`config.mk`:
```
export PLATFORM = ihp-sg13g2
export DESIGN_NAME = memory_access_stage
export DESIGN_NICKNAME = d
export VERILOG_FILES = /design/src/rtl/rv64_mem_pkg.sv /design/src/rtl/mem_lane_align.sv /design/src/rtl/memory_access_stage.sv
export SDC_FILE = /design/constraint.sdc
export NUM_CORES = 1
export LEC_CHECK = 0
export ABC_AREA = 1
export BUFFER_PORTS_ARGS = -buffer_cell sg13g2_buf_1
export CAP_MARGIN = 20
export CORE_MARGIN = 17
export CORE_UTILIZATION = 30
export DETAILED_ROUTE_END_ITERATION = 6
export RECOVER_POWER = 100
export SETUP_SLACK_MARGIN = 0.2
export SYNTH_ARGS = -nofsm -noshare
export SYNTH_HDL_FRONTEND = slang
export SYNTH_SLANG_ARGS = --single-unit
```
`constraint.sdc`:
```
create_clock -name clk -period 1.3 [get_ports clk]
set_input_delay 0.13 -clock clk [delete_from_list [all_inputs] [get_ports clk]]
set_output_delay 0.13 -clock clk [all_outputs]
set_load 0.01 [all_outputs]
```
`src/rtl/rv64_mem_pkg.sv`:
```
// rv64_mem_pkg: shared types and helpers for the RV64I memory-access stage.
//   ex_op_e    : execute-to-memory operation code (ALU pass, LOAD, STORE, FENCE)
//   state_e    : memory-stage FSM states
//   F3_*       : RV64I load/store funct3 encodings
//   access_size: bytes touched by a funct3[1:0] size code
//   access_ok  : funct3 legality plus natural-alignment check
package rv64_mem_pkg;

  typedef enum logic [1:0] {
    OP_ALU   = 2'd0,
    OP_LOAD  = 2'd1,
    OP_STORE = 2'd2,
    OP_FENCE = 2'd3
  } ex_op_e;

  typedef enum logic [1:0] {
    ST_IDLE  = 2'd0,
    ST_BUS   = 2'd1,
    ST_FENCE = 2'd2,
    ST_DONE  = 2'd3
  } state_e;

  localparam logic [2:0] F3_LB  = 3'b000;
  localparam logic [2:0] F3_LH  = 3'b001;
  localparam logic [2:0] F3_LW  = 3'b010;
  localparam logic [2:0] F3_LD  = 3'b011;
  localparam logic [2:0] F3_LBU = 3'b100;
  localparam logic [2:0] F3_LHU = 3'b101;
  localparam logic [2:0] F3_LWU = 3'b110;

  localparam logic [2:0] F3_SB  = 3'b000;
  localparam logic [2:0] F3_SH  = 3'b001;
  localparam logic [2:0] F3_SW  = 3'b010;
  localparam logic [2:0] F3_SD  = 3'b011;

  function automatic logic [3:0] access_size(input logic [1:0] sz);
    access_size = 4'd1 << sz;
  endfunction

  // An encoding with no defined width (LOAD 111, STORE 1xx) is folded into
  // the misaligned case so both take the same fault path.
  function automatic logic access_ok(input logic       is_store,
                                     input logic [2:0] f3,
                                     input logic [2:0] lo);
    logic [3:0] mask;
    logic       f3_ok;
    mask      = access_size(f3[1:0]) - 4'd1;
    f3_ok     = is_store ? ~f3[2] : (f3 != 3'b111);
    access_ok = f3_ok && (({1'b0, lo} & mask) == 4'd0);
  endfunction

endpackage

```
`src/rtl/mem_lane_align.sv`:
```
// mem_lane_align: combinational byte-lane handling for a 64-bit data bus.
//   funct3_i     : load/store funct3 of the latched instruction
//   lane_i       : address bits [2:0] (byte lane of the access)
//   store_data_i : rs2 value to be stored
//   rdata_i      : raw bus read data
//   load_val_o   : extracted and sign/zero-extended load result
//   wdata_o      : store data replicated so the addressed lane carries it
//   wstrb_o      : byte strobes for the store
module mem_lane_align
  import rv64_mem_pkg::*;
#(
  parameter int XLEN = 64
) (
  input  logic [2:0]      funct3_i,
  input  logic [2:0]      lane_i,
  input  logic [XLEN-1:0] store_data_i,
  input  logic [XLEN-1:0] rdata_i,
  output logic [XLEN-1:0] load_val_o,
  output logic [XLEN-1:0] wdata_o,
  output logic [7:0]      wstrb_o
);

  logic [XLEN-1:0] shifted;

  // Move the addressed lane down to bit 0 before extension.
  assign shifted = rdata_i >> {lane_i, 3'b000};

  always_comb begin
    load_val_o = '0;
    case (funct3_i)
      F3_LB:   load_val_o = {{(XLEN-8){shifted[7]}},   shifted[7:0]};
      F3_LH:   load_val_o = {{(XLEN-16){shifted[15]}}, shifted[15:0]};
      F3_LW:   load_val_o = {{(XLEN-32){shifted[31]}}, shifted[31:0]};
      F3_LD:   load_val_o = shifted;
      F3_LBU:  load_val_o = {{(XLEN-8){1'b0}},  shifted[7:0]};
      F3_LHU:  load_val_o = {{(XLEN-16){1'b0}}, shifted[15:0]};
      F3_LWU:  load_val_o = {{(XLEN-32){1'b0}}, shifted[31:0]};
      default: load_val_o = '0;
    endcase
  end

  // Replicating the operand across the bus puts it on every naturally
  // aligned lane, so only the strobe needs to depend on the address.
  always_comb begin
    wdata_o = '0;
    wstrb_o = '0;
    case (funct3_i)
      F3_SB: begin
        wdata_o = {(XLEN/8){store_data_i[7:0]}};
        wstrb_o = 8'h01 << lane_i;
      end
      F3_SH: begin
        wdata_o = {(XLEN/16){store_data_i[15:0]}};
        wstrb_o = 8'h03 << lane_i;
      end
      F3_SW: begin
        wdata_o = {(XLEN/32){store_data_i[31:0]}};
        wstrb_o = 8'h0F << lane_i;
      end
      F3_SD: begin
        wdata_o = store_data_i;
        wstrb_o = 8'hFF;
      end
      default: begin
        wdata_o = '0;
        wstrb_o = '0;
      end
    endcase
  end

endmodule

```
`src/rtl/memory_access_stage.sv`:
```
// memory_access_stage: RV64I memory-access pipeline stage.
// Accepts one instruction from execute, performs loads/stores over a
// single-outstanding bus, holds FENCEs until the memory system is idle, and
// presents a one-cycle result to the downstream register.
//   clk, rst (async, active-low)
//   ex_*      : instruction from execute, ex_ready high only in IDLE
//   mem_*     : request/response bus, mem_idle from the memory system
//   rd_out, io_out_addr, memory_we_out, fence_sig_out, fence_mode_out,
//   fault_out : result, non-zero only in the single DONE cycle
// Optional build macro MEM_TIMEOUT_EN adds a bus-ack timeout of
// TIMEOUT_CYCLES request cycles; without it the bus waits indefinitely.
module memory_access_stage
  import rv64_mem_pkg::*;
#(
  parameter int XLEN           = 64,
  parameter int TIMEOUT_CYCLES = 256
) (
  input  logic            clk,
  input  logic            rst,
  input  logic            ex_valid,
  output logic            ex_ready,
  input  logic [1:0]      ex_op,
  input  logic [2:0]      ex_funct3,
  input  logic [XLEN-1:0] ex_addr,
  input  logic [XLEN-1:0] ex_store_data,
  input  logic [7:0]      ex_fence_sig,
  input  logic [3:0]      ex_fence_mode,
  output logic            mem_req,
  output logic            mem_we,
  output logic [XLEN-1:0] mem_addr,
  output logic [XLEN-1:0] mem_wdata,
  output logic [7:0]      mem_wstrb,
  input  logic            mem_ack,
  input  logic            mem_err,
  input  logic [XLEN-1:0] mem_rdata,
  input  logic            mem_idle,
  output logic [XLEN-1:0] rd_out,
  output logic [XLEN-1:0] io_out_addr,
  output logic            memory_we_out,
  output logic [7:0]      fence_sig_out,
  output logic [3:0]      fence_mode_out,
  output logic            fault_out
);

  state_e          state_q, state_d;
  ex_op_e          op_q;
  logic [2:0]      f3_q;
  logic [XLEN-1:0] addr_q, sdata_q;
  logic [7:0]      fsig_q;
  logic [3:0]      fmode_q;
  logic [XLEN-1:0] rd_q, rd_d;
  logic            fault_q, fault_d;
  logic            we_q, we_d;

  logic            accept, in_bus, in_done, is_store_q, expired;
  logic [XLEN-1:0] load_val, lane_wdata;
  logic [7:0]      lane_wstrb;

  assign accept     = (state_q == ST_IDLE) && ex_valid;
  assign in_bus     = (state_q == ST_BUS);
  assign in_done    = (state_q == ST_DONE);
  assign is_store_q = (op_q == OP_STORE);

  mem_lane_align #(.XLEN(XLEN)) u_align (
    .funct3_i     (f3_q),
    .lane_i       (addr_q[2:0]),
    .store_data_i (sdata_q),
    .rdata_i      (mem_rdata),
    .load_val_o   (load_val),
    .wdata_o      (lane_wdata),
    .wstrb_o      (lane_wstrb)
  );

`ifdef MEM_TIMEOUT_EN
  localparam int CNT_W = $clog2(TIMEOUT_CYCLES + 1);

  logic [CNT_W-1:0] cnt_q, cnt_d;

  // Counts request cycles without ack; expiry fires during the last allowed
  // request cycle so mem_req is high for exactly TIMEOUT_CYCLES cycles.
  assign cnt_d   = (in_bus && !mem_ack) ? cnt_q + 1'b1 : '0;
  assign expired = in_bus && (cnt_q == CNT_W'(TIMEOUT_CYCLES - 1));

  always_ff @(posedge clk or negedge rst) begin
    if (!rst) cnt_q <= '0;
    else      cnt_q <= cnt_d;
  end
`else
  assign expired = 1'b0;

  // TIMEOUT_CYCLES only shapes logic when the timeout is compiled in.
  if (TIMEOUT_CYCLES < 1) begin : g_timeout_cfg_unused
  end
`endif

  always_comb begin
    state_d = state_q;
    rd_d    = rd_q;
    fault_d = fault_q;
    we_d    = we_q;
    case (state_q)
      ST_IDLE: begin
        if (ex_valid) begin
          rd_d    = '0;
          fault_d = 1'b0;
          we_d    = 1'b0;
          case (ex_op_e'(ex_op))
            OP_ALU: begin
              rd_d    = ex_addr;
              state_d = ST_DONE;
            end
            OP_LOAD, OP_STORE: begin
              if (access_ok(ex_op == OP_STORE, ex_funct3, ex_addr[2:0])) begin
                state_d = ST_BUS;
              end else begin
                fault_d = 1'b1;
                state_d = ST_DONE;
              end
            end
            default: state_d = ST_FENCE;
          endcase
        end
      end
      ST_BUS: begin
        // Ack takes priority over a same-cycle timeout expiry.
        if (mem_ack) begin
          state_d = ST_DONE;
          if (mem_err) begin
            fault_d = 1'b1;
            rd_d    = '0;
          end else if (is_store_q) begin
            we_d = 1'b1;
            rd_d = '0;
          end else begin
            rd_d = load_val;
          end
        end else if (expired) begin
          fault_d = 1'b1;
          rd_d    = '0;
          state_d = ST_DONE;
        end
      end
      ST_FENCE: begin
        if (mem_idle) state_d = ST_DONE;
      end
      default: state_d = ST_IDLE;
    endcase
  end

  always_ff @(posedge clk or negedge rst) begin
    if (!rst) state_q <= ST_IDLE;
    else      state_q <= state_d;
  end

  // Data registers need no reset: every output they feed is gated by state.
  always_ff @(posedge clk) begin
    if (accept) begin
      op_q    <= ex_op_e'(ex_op);
      f3_q    <= ex_funct3;
      addr_q  <= ex_addr;
      sdata_q <= ex_store_data;
      fsig_q  <= ex_fence_sig;
      fmode_q <= ex_fence_mode;
    end
    rd_q    <= rd_d;
    fault_q <= fault_d;
    we_q    <= we_d;
  end

  assign ex_ready  = (state_q == ST_IDLE);

  assign mem_req   = in_bus;
  assign mem_we    = in_bus && is_store_q;
  assign mem_addr  = in_bus ? {addr_q[XLEN-1:3], 3'b000} : '0;
  assign mem_wdata = (in_bus && is_store_q) ? lane_wdata : '0;
  assign mem_wstrb = (in_bus && is_store_q) ? lane_wstrb : '0;

  assign rd_out         = in_done ? rd_q : '0;
  assign io_out_addr    = in_done ? addr_q : '0;
  assign memory_we_out  = in_done && we_q;
  assign fault_out      = in_done && fault_q;
  assign fence_sig_out  = (in_done && op_q == OP_FENCE) ? fsig_q : '0;
  assign fence_mode_out = (in_done && op_q == OP_FENCE) ? fmode_q : '0;

endmodule

```
Word-level counts from Yosys, hierarchy flattened
Cells that the tools add are included.
- shift-type cells: 5
- add/sub/neg operators: 1
- eq/ne operators: 20
- order comparisons: 0
- bitwise operators: 2
- multiplexer cells: 34
- divide/modulo/power cells: 0
- $mul: 0
- reductions and logical operators: 16
- operators by type and width (operator ; count):
    64-bit two-way mux ; 9
    64-bit one-hot mux with 7 select lines ; 1
    64-bit one-hot mux with 4 select lines ; 1
    64-bit one-hot mux with 2 select lines ; 1
    64-bit by 6-bit right shift with 64-bit output ; 1
    8-bit one-hot mux with 4 select lines ; 1
    8-bit two-way mux ; 2
    2-bit == test, second input constant ; 5
    1-bit two-way mux ; 10
    2-bit inequality test, second input constant ; 5
    3-bit == test, second input constant ; 3
    2-bit two-way mux ; 4
    1-bit by 3-bit << shifter with 8-bit output, first input constant ; 1
    2-bit by 3-bit << shifter with 8-bit output, first input constant ; 1
    4-bit by 3-bit << shifter with 8-bit output, first input constant ; 1
    3-bit by 2-bit == test with 1-bit output, second input constant ; 2
    1-bit logical AND ; 6
    2-bit one-hot mux with 3 select lines ; 1
    3-bit AND reduction ; 2
    5-bit AND reduction ; 1
    3-bit by 4-bit bitwise AND with 4-bit output ; 1
    2-bit by 1-bit == test with 1-bit output, second input constant ; 2
    2-bit logical NOT ; 2
    4-bit logical NOT ; 1
    other kinds (13) ; 14
- memory bits (read-only): 0
- bits of input ports: 215
- memories: 0
- register bits: 213
- latch bits: 0
- word-level logic and storage cells: 88
- bits in writable memories: 0
- output and inout port bits: 281

Longest topological paths before layout
Gate-level depths: netlist of run 1.
- word-level depth: 9
- depth in mapped cells: 15
- depth with buffers taken out: 12

By module
Synthesis of run 1 repeated with hierarchy kept, for this count alone.
- cells, all modules: 1952
- area total of the unflattened synthesis: 25750.6 µm²
- by module, submodules not included (module ; area an instance (µm²) ; instances ; cells an instance ; sequential area each (µm²)):
    memory_access_stage ; 20080.0 ; 1 ; 1303 ; 10434.6
    mem_lane_align ; 5670.6 ; 1 ; 649 ; 0.0

Least setup slack after synthesis of run 1
No wires, ideal clock.
- path type: register to register
- start point: register addr_q[1]
- end point: register rd_q[24]
- buffers on the path: 4
- required time: 1.179 ns
- library setup time: 0.121 ns
- arrival time: 1.058 ns
- stages on the path, launching flop included: 14
- slack: 0.121 ns
- period minus slack after synthesis: 1.179 ns
- cells stage by stage: dfrbpq_1 buf_8 nand2_2 buf_8 a21oi_1 nor2_1 nand2_1 nand2_2 and2_1 buf_8 buf_16 nand2_1 nand2_2 a21oi_2
- cells in the longest elaborated chain, start to end: 6
- RTL lines (element ; RTL line ; source):
    start: declaration ; memory_access_stage.sv:48 ; logic [XLEN-1:0] addr_q, sdata_q;
    start signal: assignment ; memory_access_stage.sv:160 ; addr_q <= ex_addr;
    64-bit by 6-bit right shift with 64-bit output ; mem_lane_align.sv:26 ; assign shifted = rdata_i >> {lane_i, 3'b000};
    64-bit one-hot mux with 7 select lines ; mem_lane_align.sv:30 ; case (funct3_i)
    64-bit two-way mux ; memory_access_stage.sv:131 ; end else if (is_store_q) begin
    64-bit two-way mux ; memory_access_stage.sv:128 ; if (mem_err) begin
    64-bit two-way mux ; memory_access_stage.sv:126 ; if (mem_ack) begin
    64-bit one-hot mux with 2 select lines ; memory_access_stage.sv:101 ; case (state_q)
    end signal: assignment ; memory_access_stage.sv:165 ; rd_q <= rd_d;
    end: declaration ; memory_access_stage.sv:51 ; logic [XLEN-1:0] rd_q, rd_d;
Every way passes these cells. The select of a mux whose other input is x is not followed.
A chain may end at the register's enable or synchronous reset.

Worst setup path after layout of run 1
- start point: register f3_q[1]
- end point: output mem_wdata[15]
- cells in the longest elaborated chain, start to end: 3
- elaborated cells on any way between the ends: 6
- classes of those cells: 3 x eq/ne; 2 x mux; 1 x reduce/logical
- RTL lines (element ; RTL line ; source):
    start: declaration ; memory_access_stage.sv:47 ; logic [2:0] f3_q;
    start signal: assignment ; memory_access_stage.sv:159 ; f3_q <= ex_funct3;
    3-bit by 2-bit == test with 1-bit output (tied with other cells) ; mem_lane_align.sv:47 ; case (funct3_i)
    64-bit one-hot mux with 4 select lines * ; mem_lane_align.sv:47 ;
    64-bit two-way mux * ; memory_access_stage.sv:175 ; assign mem_wdata = (in_bus && is_store_q) ? lane_wdata : '0;
    end: declaration ; memory_access_stage.sv:31 ; output logic [XLEN-1:0] mem_wdata,
Mark *: on every way between the ends. The rest lies on a longest branch, timed or not.

==> results of run 1 <==
-- sequential cells by signal, indices dropped and copies added, names as in the netlist, 2 cells and up --
signal	cells
fsig_q	8
f3_q	3
state_q	2
fmode_q	4
rd_q	64
sdata_q	64
op_q	2
addr_q	64
-- layout by cell type (no fill, tap or decap) --
master           n
nand3_1         58
and3_1           2
nand2_2        137
a221oi_1        17
nor2_2         204
a21oi_2         85
nand2b_1        41
nor2_1          66
dfrbpq_2         9
inv_4           11
nand4_1         35
dfrbpq_1       204
buf_1          401
and2_2           1
nor2b_1         12
buf_16         161
a21oi_1         79
buf_4           12
nand2_1        190
a21o_1           4
tielo            3
tiehi          211
buf_8          100
inv_8            3
o21ai_1        214
nor2b_2         58
a22oi_1         17
nor3_2           5
dlygate4sd3_1   11
buf_2          318
xor2_1           1
inv_2           11
mux2_1          47
nor3_1           2
inv_1          146
-- per-stage QoR --
stage / utilization [%] / instances
3_3_place_gp: 39.2 / 2652
4_1_cts: 45.1 / 2779
2_1_floorplan: - / 2013
3_5_place_dp: 39.2 / 2655
6_report: 52.9 / 2876
5_1_grt: 52.9 / 2876
-- area by class of cell --
type / count / area (µm²)
Clock buffer: 34 / 1520
Fill cell: 4355 / 37300
Inverter: 171 / 1050
Multi-Input combinational cell: 1275 / 13100
Sequential cell: 213 / 10500
Tie cell: 214 / 1550
Timing Repair Buffer: 969 / 14300
-- power groups by stage --
stage	combinational (W)	clock (W)	sequential, W
floorplan	0.00969	0	0.0141
global placement	0.0154	0	0.0145
detailed placement	0.0157	0	0.0146
CTS	0.0193	0.00589	0.0145
global route	0.0279	0.00613	0.0148
finish	0.0263	0.00583	0.0146
-- routing by layer --
metal / vias up / track usage (%) / wire length [µm]
Metal5: - / 0 / 111
Metal4: 13 / 0.662 / 5880
Metal3: 733 / 16.6 / 38500
Metal2: 7432 / 25.3 / 45700
Metal1: 7980 / - / -
-- worst register-to-register path, delay by kind of cell, from the launching register on --
kind            cells  stage delay, ns
compound gates      2            0.18
buf+inv            14            0.85
flops               1            0.20
simple gates        2            0.17
-- kinds of logic (layout without fill, tap and decap cells) --
group | after synthesis | after routing
buf+inv | 311 | 1174
xor+xnor | 1 | 1
other cells | 2 | 214
simple gates | 811 | 811
mux | 47 | 47
compound gates | 416 | 416
flops | 213 | 213
-- worst max-delay path by stage --
stage	cells after the start	endpoint	slack [ns]	start
6_report	9	mem_wdata[15]	-0.22	f3_q[1]
3_5_place_dp	10	addr_q[57]	-0.22	state_q[1]
4_1_cts	9	mem_wdata[25]	-0.18	f3_q[1]
2_1_floorplan	12	rd_q[24]	0.15	addr_q[0]
3_3_place_gp	12	rd_q[8]	-0.05	addr_q[0]
5_1_grt	9	mem_wdata[14]	-0.31	f3_q[1]
-- timing repair --
action | 4_1_cts | 5_1_grt
hold buffers | 10 | 1
pin swaps | 43 | 81
setup buffers | 80 | 96
resized for setup | 495 | 739
endpoints found under the hold margin | 10 | 1
cloned | 0 | 0
endpoints found under the setup margin | 468 | 488
==> impl_metrics.yaml, run 1 <==
sta:
  clock_skew_ns: 0.00642
  tightest_slew_ns: 0.489
  holdWs_ns: 0.0378
  hold_viol_final: 0
  timing.fmax_ghz: 0.659
  finalMaxSlewViolations: 0
  grt_setup_unrepaired: "true"
  drv_fanout: 0
  min_period_ns: 1.52
  setup_slack_ns: -0.217
  timing.slew.headroom_pct: 80.5
  tns_ns: -25.94
  fin_crit_sh_pct: 117
  setup_violations: 362
die:
  dieArea_mm2: 0.101
  start_util_pct: 30.5
  die_w_um: 318
  nWellTaps: 0
  coreArea_mm2: 0.0792
  ios: 496
  die_height_um: 318
  rows: 74
worst_setup_path:
  reg2reg_depth: 18
  path_delay_family: "simple AND/OR/NAND/NOR gates"
  r2r_slack_ns: -0.21
  max_stage_delay_ns: 0.20
  crit_fanout: 6
  start_kind: "register"
  crit_path_end_kind: "output pin"
  cp_slowest_cell: "dfrbpq_2"
  reg2reg_from: "op_q[1]"
  crit_chain: "nor2_2 > inv_4 > nor2_2 > inv_4 > buf_8 > o21ai_1 > nand2_1 > o21ai_1 > buf_2"
  path_class: "reg -> out"
  reg2reg_to: "we_q"
  arrival_ns: 1.39
  cp_data_required_time_ns: 1.17
  crit_buf_inv: 4
logic_synthesis:
  synth_area_mm2: 0.0242
  synth-compound-area-share_pct: 16.3
  synth_comb_area_leader: "simple AND/OR/NAND/NOR gates"
  yosysTopAreaCellShare_pct: 43.2
  synth_area_per_cell_um2: 13.4
  synth_simple_gate_area_share_pct: 26.8
  synth_xor_area_share_pct: 0.0601
  syn-instance-count: 1801
  yosysMostFrequentCell: "nand2_1"
  synth_mux_area_share_pct: 3.53
  yosys-top-cells-count: "nand2_1, nor2_1, o21ai_1"
  yosysTopAreaCell: "dfrbpq_1"
  ys_seq_elements: 213
  ys_seq_area_share_pct: 43.2
  yosys_warnings: 1
  synth.area.top_cells: "dfrbpq_1, nand2_1, o21ai_1, nor2_1, a21oi_1"
  synth.distinct_cells: 32
  ys.flop_type: "dfrbpq_1"
hold_path:
  whs_path_depth: 3
  min_path_type: "in -> reg"
  hold_path_end: "sdata_q[33]"
  hold_path.startpoint: "ex_store_data[33]"
place:
  preCtsSetupSlack_ns: -0.223
  gp_congestion: 0.613
  post-dp-hpwl_um: 69300
  io_buffers: 492
  postPlaceCellArea_mm2: 0.0311
power:
  power_density_mw_per_mm2: 1120
  seq_power_share_pct: 31.3
  peakVddDrop_v: 0.0270
  internal_power_w: 0.0313
  total_leakage_power_nw: 2770
  finalPower_w: 0.0468
  pwr-share-comb_pct: 56.2
  switching_power_w: 0.0154
  p_clk_share_pct: 12.5
  p_sw_share_pct: 33.0
final_layout:
  final_area_mm2: 0.0419
  diodes: 0
  layout-drive-gt1-share_pct: 38.8
  syn2layout_area_growth_pct: 73.6
  fin_nets: 3091
routing:
  via_count: 16200
  dr.pass1.iters: 5
  drc: 0
  drtIter0Drc: 1156
  ant_nets: 0
  post_drt_wl_per_cell_um: 31.4
  avgViaCountPerCell: 5.62
  routed_wl_um: 90300
grt:
  first_global_vias: 15300
  grt_max_degree: 9
  overflow: 0
  grt_util_all_layers_pct: 10.4
  grt_pass1_wl_um: 119000
  antenna_found_initial: 0
clocking:
  clk_latency_ns: 0.26
  clkTransAtPathRegs_ns: 0.03
  cts_buffers: 32
  clockBufferDepth: 3
  clockRootBuffer: "buf_16"
  clock_sinks: 213
  cts_max_level: 2
  cts_tree: "built"
outcome:
  status: "finished, violations left"
  violations: "negative setup slack"
job:
  cap_viol_max_count: 0
Note: power is estimated with default switching activity, not from simulation.
==> run 2, diff against run 1 <==
SETUP_SLACK_MARGIN = not set   (was 0.2)
==> run 2 against run 1 <==
  * The run still ends with negative setup slack unresolved
  * Via count shrank 2.8%
  * Non-clock buffer count shrank 38
  * Hold slack gained 0.0023 ns
  * Count of clock-buffer cells in the layout is the same
  * Die area is the same
  * Power shrank 9.6%
  * Clock skew grew 0.00097 ns
  * Clock power is essentially flat
  * Utilization shrank 5.3 points
==> impl_metrics.yaml, run 2 (synthesized netlist as in run 1, its figures left out) <==
outcome:
  status: "finished, violations left"
  violations: "negative setup slack"
routing:
  ant_nets: 0
  dr.pass1.iters: 5
  avgViaCountPerCell: 5.53
  drc: 0
  routed_wl_um: 86600
  post_drt_wl_per_cell_um: 30.5
  via_count: 15700
  drtIter0Drc: 990
sta:
  hold_viol_final: 0
  drv_fanout: 0
  timing.fmax_ghz: 0.674
  finalMaxSlewViolations: 0
  min_period_ns: 1.48
  tightest_slew_ns: 0.260
  timing.slew.headroom_pct: 89.6
  setup_slack_ns: -0.184
  grt_setup_unrepaired: "true"
  clock_skew_ns: 0.00740
  setup_violations: 124
  fin_crit_sh_pct: 114
power:
  seq_power_share_pct: 34.3
  p_sw_share_pct: 33.7
  total_leakage_power_nw: 2870
  internal_power_w: 0.0280
  peakVddDrop_v: 0.0209
  power_density_mw_per_mm2: 1120
  switching_power_w: 0.0143
  p_clk_share_pct: 13.8
  pwr-share-comb_pct: 51.9
worst_setup_path:
  path_delay_family: "buffers and inverters"
  crit_fanout: 4
  start_kind: "register"
  max_stage_delay_ns: 0.21
  crit_buf_inv: 6
  crit_path_end_kind: "output pin"
  cp_data_required_time_ns: 1.17
  r2r_slack_ns: -0.16
  cp_slowest_cell: "dfrbpq_2"
  arrival_ns: 1.35
  path_class: "reg -> out"
  crit_chain: "nor2_2 > inv_4 > nor2_2 > inv_4 > buf_8 > o21ai_1 > buf_2 > buf_1 > a221oi_1 > nor2_1 > buf_2"
place:
  post-dp-hpwl_um: 70400
  io_buffers: 492
  gp_congestion: 0.615
  dp_cells: 2676
  preCtsSetupSlack_ns: -0.0968
final_layout:
  fin_nets: 3053
  final_common_cell: "buf_1"
  largestRegisters: "addr_q: 64 flops, rd_q: 64 flops, sdata_q: 64 flops"
  layout-drive-gt1-share_pct: 29.3
  layout_common_cells: "buf_1, buf_2, nand2_1, o21ai_1, tiehi"
  syn2layout_area_growth_pct: 56.2
  diodes: 0
  fin_cells: 2838
clocking:
  clkTransAtPathRegs_ns: 0.03
  cts_tree: "built"
  cts_buffers: 32
  cts_max_level: 2
  clock_sinks: 213
  clk_latency_ns: 0.26
  clockBufferDepth: 3
  clockRootBuffer: "buf_16"
die:
  start_util_pct: 30.5
  die_w_um: 318
  rows: 74
  coreArea_mm2: 0.0792
  ios: 496
  dieArea_mm2: 0.101
  die_height_um: 318
  nWellTaps: 0
hold_path:
  min_path_type: "in -> reg"
grt:
  grt_util_all_layers_pct: 10.4
  grt_pass1_wl_um: 119000
  grt_max_degree: 9
  first_global_vias: 15400
  antenna_found_initial: 0
  overflow: 0
job:
  cap_viol_max_count: 0
run 2: cell count changes in the layout (fill, tap and decap cells not counted), moves of 6 or more:
cell     delta
a21oi_1    +37
buf_2      -12
nand2_1    +59
buf_1      +61
a21oi_2    -37
buf_16     -77
buf_4       +6
nor2b_2    -10
nand2_2    -59
nor2_2     -73
nor2_1     +73
nor2b_1    +10
buf_8      -18
run 2: worst paths after layout:
kind                              startpoint       endpoint  cells after the start
max                                  f3_q[1]  mem_wdata[46]                     11
min                        ex_store_data[32]    sdata_q[32]                      3
max reg2reg                          op_q[1]           we_q                     18
min reg2reg                             we_q           we_q                      2
max in group asynchronous                rst     state_q[0]                      1
min in group asynchronous                rst     state_q[1]                      1
run 2: layout make-up:
class                   instances  area [µm²]
flip-flops and latches        213       10400
clock buffers                  34        1520
inverters                     171        1040
tie cells                     214        1550
fillers                      4802       41500
multi-input cells            1275       12300
repair buffers                931       10800
run 2: tightest hold or removal path, delay by kind of cell:
family          cells  cell delay (ns)
compound gates      1             0.04
buf+inv             1             0.05
simple gates        1             0.04
run 2: power by group through the flow:
stage,Combinational [W],Sequential (W),Clock [W]
after floorplan,0.00962,0.0141,0
after global placement,0.0151,0.0144,0
after detailed placement,0.0154,0.0145,0
after CTS,0.0169,0.0145,0.00593
after global routing,0.0235,0.0147,0.00618
final,0.0220,0.0145,0.00584
run 2: metrics by stage:
stage	power [W]	instance area, µm²	TNS [ns]	utilization, %	hold WS (ns)
final	0.0423	37700	-10.33	47.6	0.0402
after global routing	0.0444	37700	-33.38	47.6	0.00946
after CTS	0.0373	34100	-8.54	43.1	0.000146
after detailed placement	0.0299	30800	-2.29	38.9	0.290
after global placement	0.0295	30800	-0.793	38.9	0.286
after floorplan	0.0237	25700	0	-	0.211
run 2: timing repair:
action,in CTS,in global routing
endpoints found under the hold margin,13,0
pin swaps,41,116
hold buffers,13,0
setup buffers,54,75
gates resized for setup,286,552
setup endpoints to repair,312,321
run 2: routing by layer:
metal	up-vias	track usage, %	routed length [µm]
Metal5	-	0	0
Metal4	0	0.565	4760
Metal3	589	16.6	37700
Metal2	7222	25.4	44100
Metal1	7887	-	-
==> run 3, diff against run 2 <==
--- a/config.mk
+++ b/config.mk
@@ -13,2 +13,3 @@
 export DETAILED_ROUTE_END_ITERATION = 6
+export GPL_ROUTABILITY_DRIVEN = 0
 export RECOVER_POWER = 100
--- a/constraint.sdc
+++ b/constraint.sdc
@@ -3,2 +3,2 @@
 set_output_delay 0.13 -clock clk [all_outputs]
-set_load 0.01 [all_outputs]
+set_load 0.1 [all_outputs]
==> run 3 against run 2 <==
  * The run still ends with negative setup slack unresolved
  * Via count down 0.63%
  * Clock skew down 0.0012 ns
  * Sequential power about the same
  * Utilization up 6.3 points
  * Routed wire length up 3.1%
  * Global-route usage up 0.62 points
  * Sequential share of layout area down 3.2 points
  * Design area up 13%
  * Non-clock buffer count down 13
  * Register-to-register slack worse by 0.02 ns
  * Power up 28%
  * Fmax down 4.9%
  * Critical endpoint is now mem_wdata[35]
  * Largest cell class is now non-clock buffers
  * Largest power group unchanged
  * Highest routed layer is now Metal5
==> impl_metrics.yaml, run 3 (synthesized netlist as in run 1, its figures left out) <==
outcome:
  status: "finished, violations left"
  violations: "negative setup slack"
routing:
  ant_nets: 0
  avgViaCountPerCell: 5.52
  post_drt_wl_per_cell_um: 31.6
  drc: 0
  routed_wl_um: 89200
  dr.pass1.iters: 5
  via_count: 15600
  drtIter0Drc: 1022
sta:
  grt_setup_unrepaired: "true"
  min_period_ns: 1.56
  setup_slack_ns: -0.260
  drv_fanout: 0
  hold_viol_final: 0
  tightest_slew_ns: 0.278
  timing.fmax_ghz: 0.641
  timing.slew.headroom_pct: 88.9
  fin_crit_sh_pct: 120
  clock_skew_ns: 0.00622
  setup_violations: 381
  finalMaxSlewViolations: 0
  holdWs_ns: 0.0399
grt:
  first_global_vias: 15800
  metal4_usage_pct: 0.430
  grt_max_degree: 9
  metal2_usage_pct: 25.9
  antenna_found_initial: 0
  grt_use_metal3_pct: 18.5
  grt_util_all_layers_pct: 11.0
  grt_pass1_wl_um: 125000
  grt_most_used_layer: "Metal2"
  overflow: 0
hold_path:
  min_path_type: "in -> reg"
  whs_path_depth: 3
worst_setup_path:
  crit_path_end_kind: "output pin"
  reg2reg_to: "op_q[0]"
  critPathCapture: "mem_wdata[35]"
  crit_start: "op_q[1]"
  crit_chain: "inv_2 > nor2_2 > inv_2 > nor2_2 > inv_2 > nor2_2 > inv_4 > buf_8 > buf_1 > nor2_2 > nand2_1 > o21ai_1 > buf_8"
  cp_slowest_cell: "dfrbpq_1"
  crit_fanout: 4
  cp_data_required_time_ns: 1.17
  r2r_slack_ns: -0.18
  arrival_ns: 1.43
  max_stage_delay_ns: 0.19
  cp_common_cell: "nor2_2"
  start_kind: "register"
  path_class: "reg -> out"
  reg2reg_depth: 11
  reg2reg_from: "state_q[0]"
power:
  power_density_mw_per_mm2: 1270
  p_sw_share_pct: 41.3
  p_clk_share_pct: 10.8
  seq_power_share_pct: 26.8
  internal_power_w: 0.0318
  pwr-share-comb_pct: 62.4
  finalPower_w: 0.0542
  peakVddDrop_v: 0.0335
  total_leakage_power_nw: 2780
  switching_power_w: 0.0223
place:
  preCtsSetupSlack_ns: -0.164
  post-dp-hpwl_um: 72900
  dp_cells: 2681
  io_buffers: 492
job:
  cap_viol_max_count: 0
die:
  dieArea_mm2: 0.101
  die_height_um: 318
  coreArea_mm2: 0.0792
  die_w_um: 318
  start_util_pct: 30.5
  nWellTaps: 0
  ios: 496
  rows: 74
clocking:
  clk_latency_ns: 0.26
  clockRootBuffer: "buf_16"
  clockBufferDepth: 3
  clkTransAtPathRegs_ns: 0.03
  cts_max_level: 2
  clock_sinks: 213
  cts_buffers: 32
  cts_tree: "built"
final_layout:
  fin_util_pct: 53.9
  fin_nets: 3040
  largestRegisters: "addr_q: 64 flops, rd_q: 64 flops, sdata_q: 64 flops"
  final_common_cell: "buf_1"
  layout_common_cells: "buf_1, buf_8, nand2_1, o21ai_1, tiehi"
  fin_cells: 2825
  layout-drive-gt1-share_pct: 35.0
  diodes: 0
  n_fill_cell: 4289
  syn2layout_area_growth_pct: 76.8
[run 3: cell types whose count changed in the layout (fill, tap and decap cells not counted), moves of 20 or more]
cell / before / now
nor2_2: 131 / 196
buf_1: 462 / 382
nor2b_2: 48 / 68
buf_2: 306 / 73
nor2b_1: 22 / 2
nor2_1: 139 / 74
buf_8: 82 / 366
[run 3: stage by stage]
| step | setup TNS (ns) | instance area [µm²] |
|---|---|---|
| after floorplan | -117.34 | 26100 |
| final | -27.26 | 42700 |
| after global routing | -69.83 | 42700 |
| after detailed placement | -2.86 | 36200 |
| after global placement | -0.0402 | 36100 |
| after CTS | -28.05 | 41300 |
[run 3: layout make-up]
| cell class | instances | area, µm² | share of cell area, % |
|---|---|---|---|
| clock buffers | 34 | 1520 | 3.56 |
| inverters | 171 | 1050 | 2.45 |
| multi-input cells | 1275 | 12600 | 29.6 |
| flip-flops and latches | 213 | 10400 | 24.5 |
| tie cells | 214 | 1550 | 3.64 |
| repair buffers | 918 | 15500 | 36.3 |
[run 3: worst max-delay path: cells and delay by family, from the launching register on]
family	cells	cell delay [ns]
simple gates	5	0.40
flops	1	0.19
compound gates	1	0.08
buf+inv	7	0.48
[run 3: what timing repair did]
| item | in CTS | in global routing |
|---|---|---|
| endpoints found under the hold margin | 5 | 0 |
| setup buffers | 97 | 56 |
| pin swaps | 84 | 123 |
| gates resized for setup | 407 | 211 |
| setup endpoints to repair | 309 | 388 |
| hold buffers | 5 | 0 |
[run 3: per-layer routing]
layer | wire [µm] | vias to the layer above
Metal5 | 67 | -
Metal4 | 4550 | 9
Metal3 | 41100 | 620
Metal2 | 43500 | 7115
Metal1 | - | 7855
[run 3: power groups by stage]
stage / Sequential, W / Clock, W / Combinational [W]
3_3_place_gp: 0.0144 / 0 / 0.0271
5_1_grt: 0.0147 / 0.00614 / 0.0355
6_report: 0.0145 / 0.00583 / 0.0338
2_1_floorplan: 0.0141 / 0 / 0.0173
3_5_place_dp: 0.0145 / 0 / 0.0275
4_1_cts: 0.0145 / 0.00590 / 0.0319
[run 3: worst min-delay path by stage]
stage                                  from  slack [ns]          end
final                     ex_store_data[24]        0.04  sdata_q[24]
after global routing       ex_store_data[0]       0.003   sdata_q[0]
after CTS                  ex_store_data[6]       0.001   sdata_q[6]
after detailed placement            rd_q[5]        0.29      rd_q[5]
after global placement                 we_q        0.29         we_q
after floorplan                     mem_ack        0.21   state_q[0]
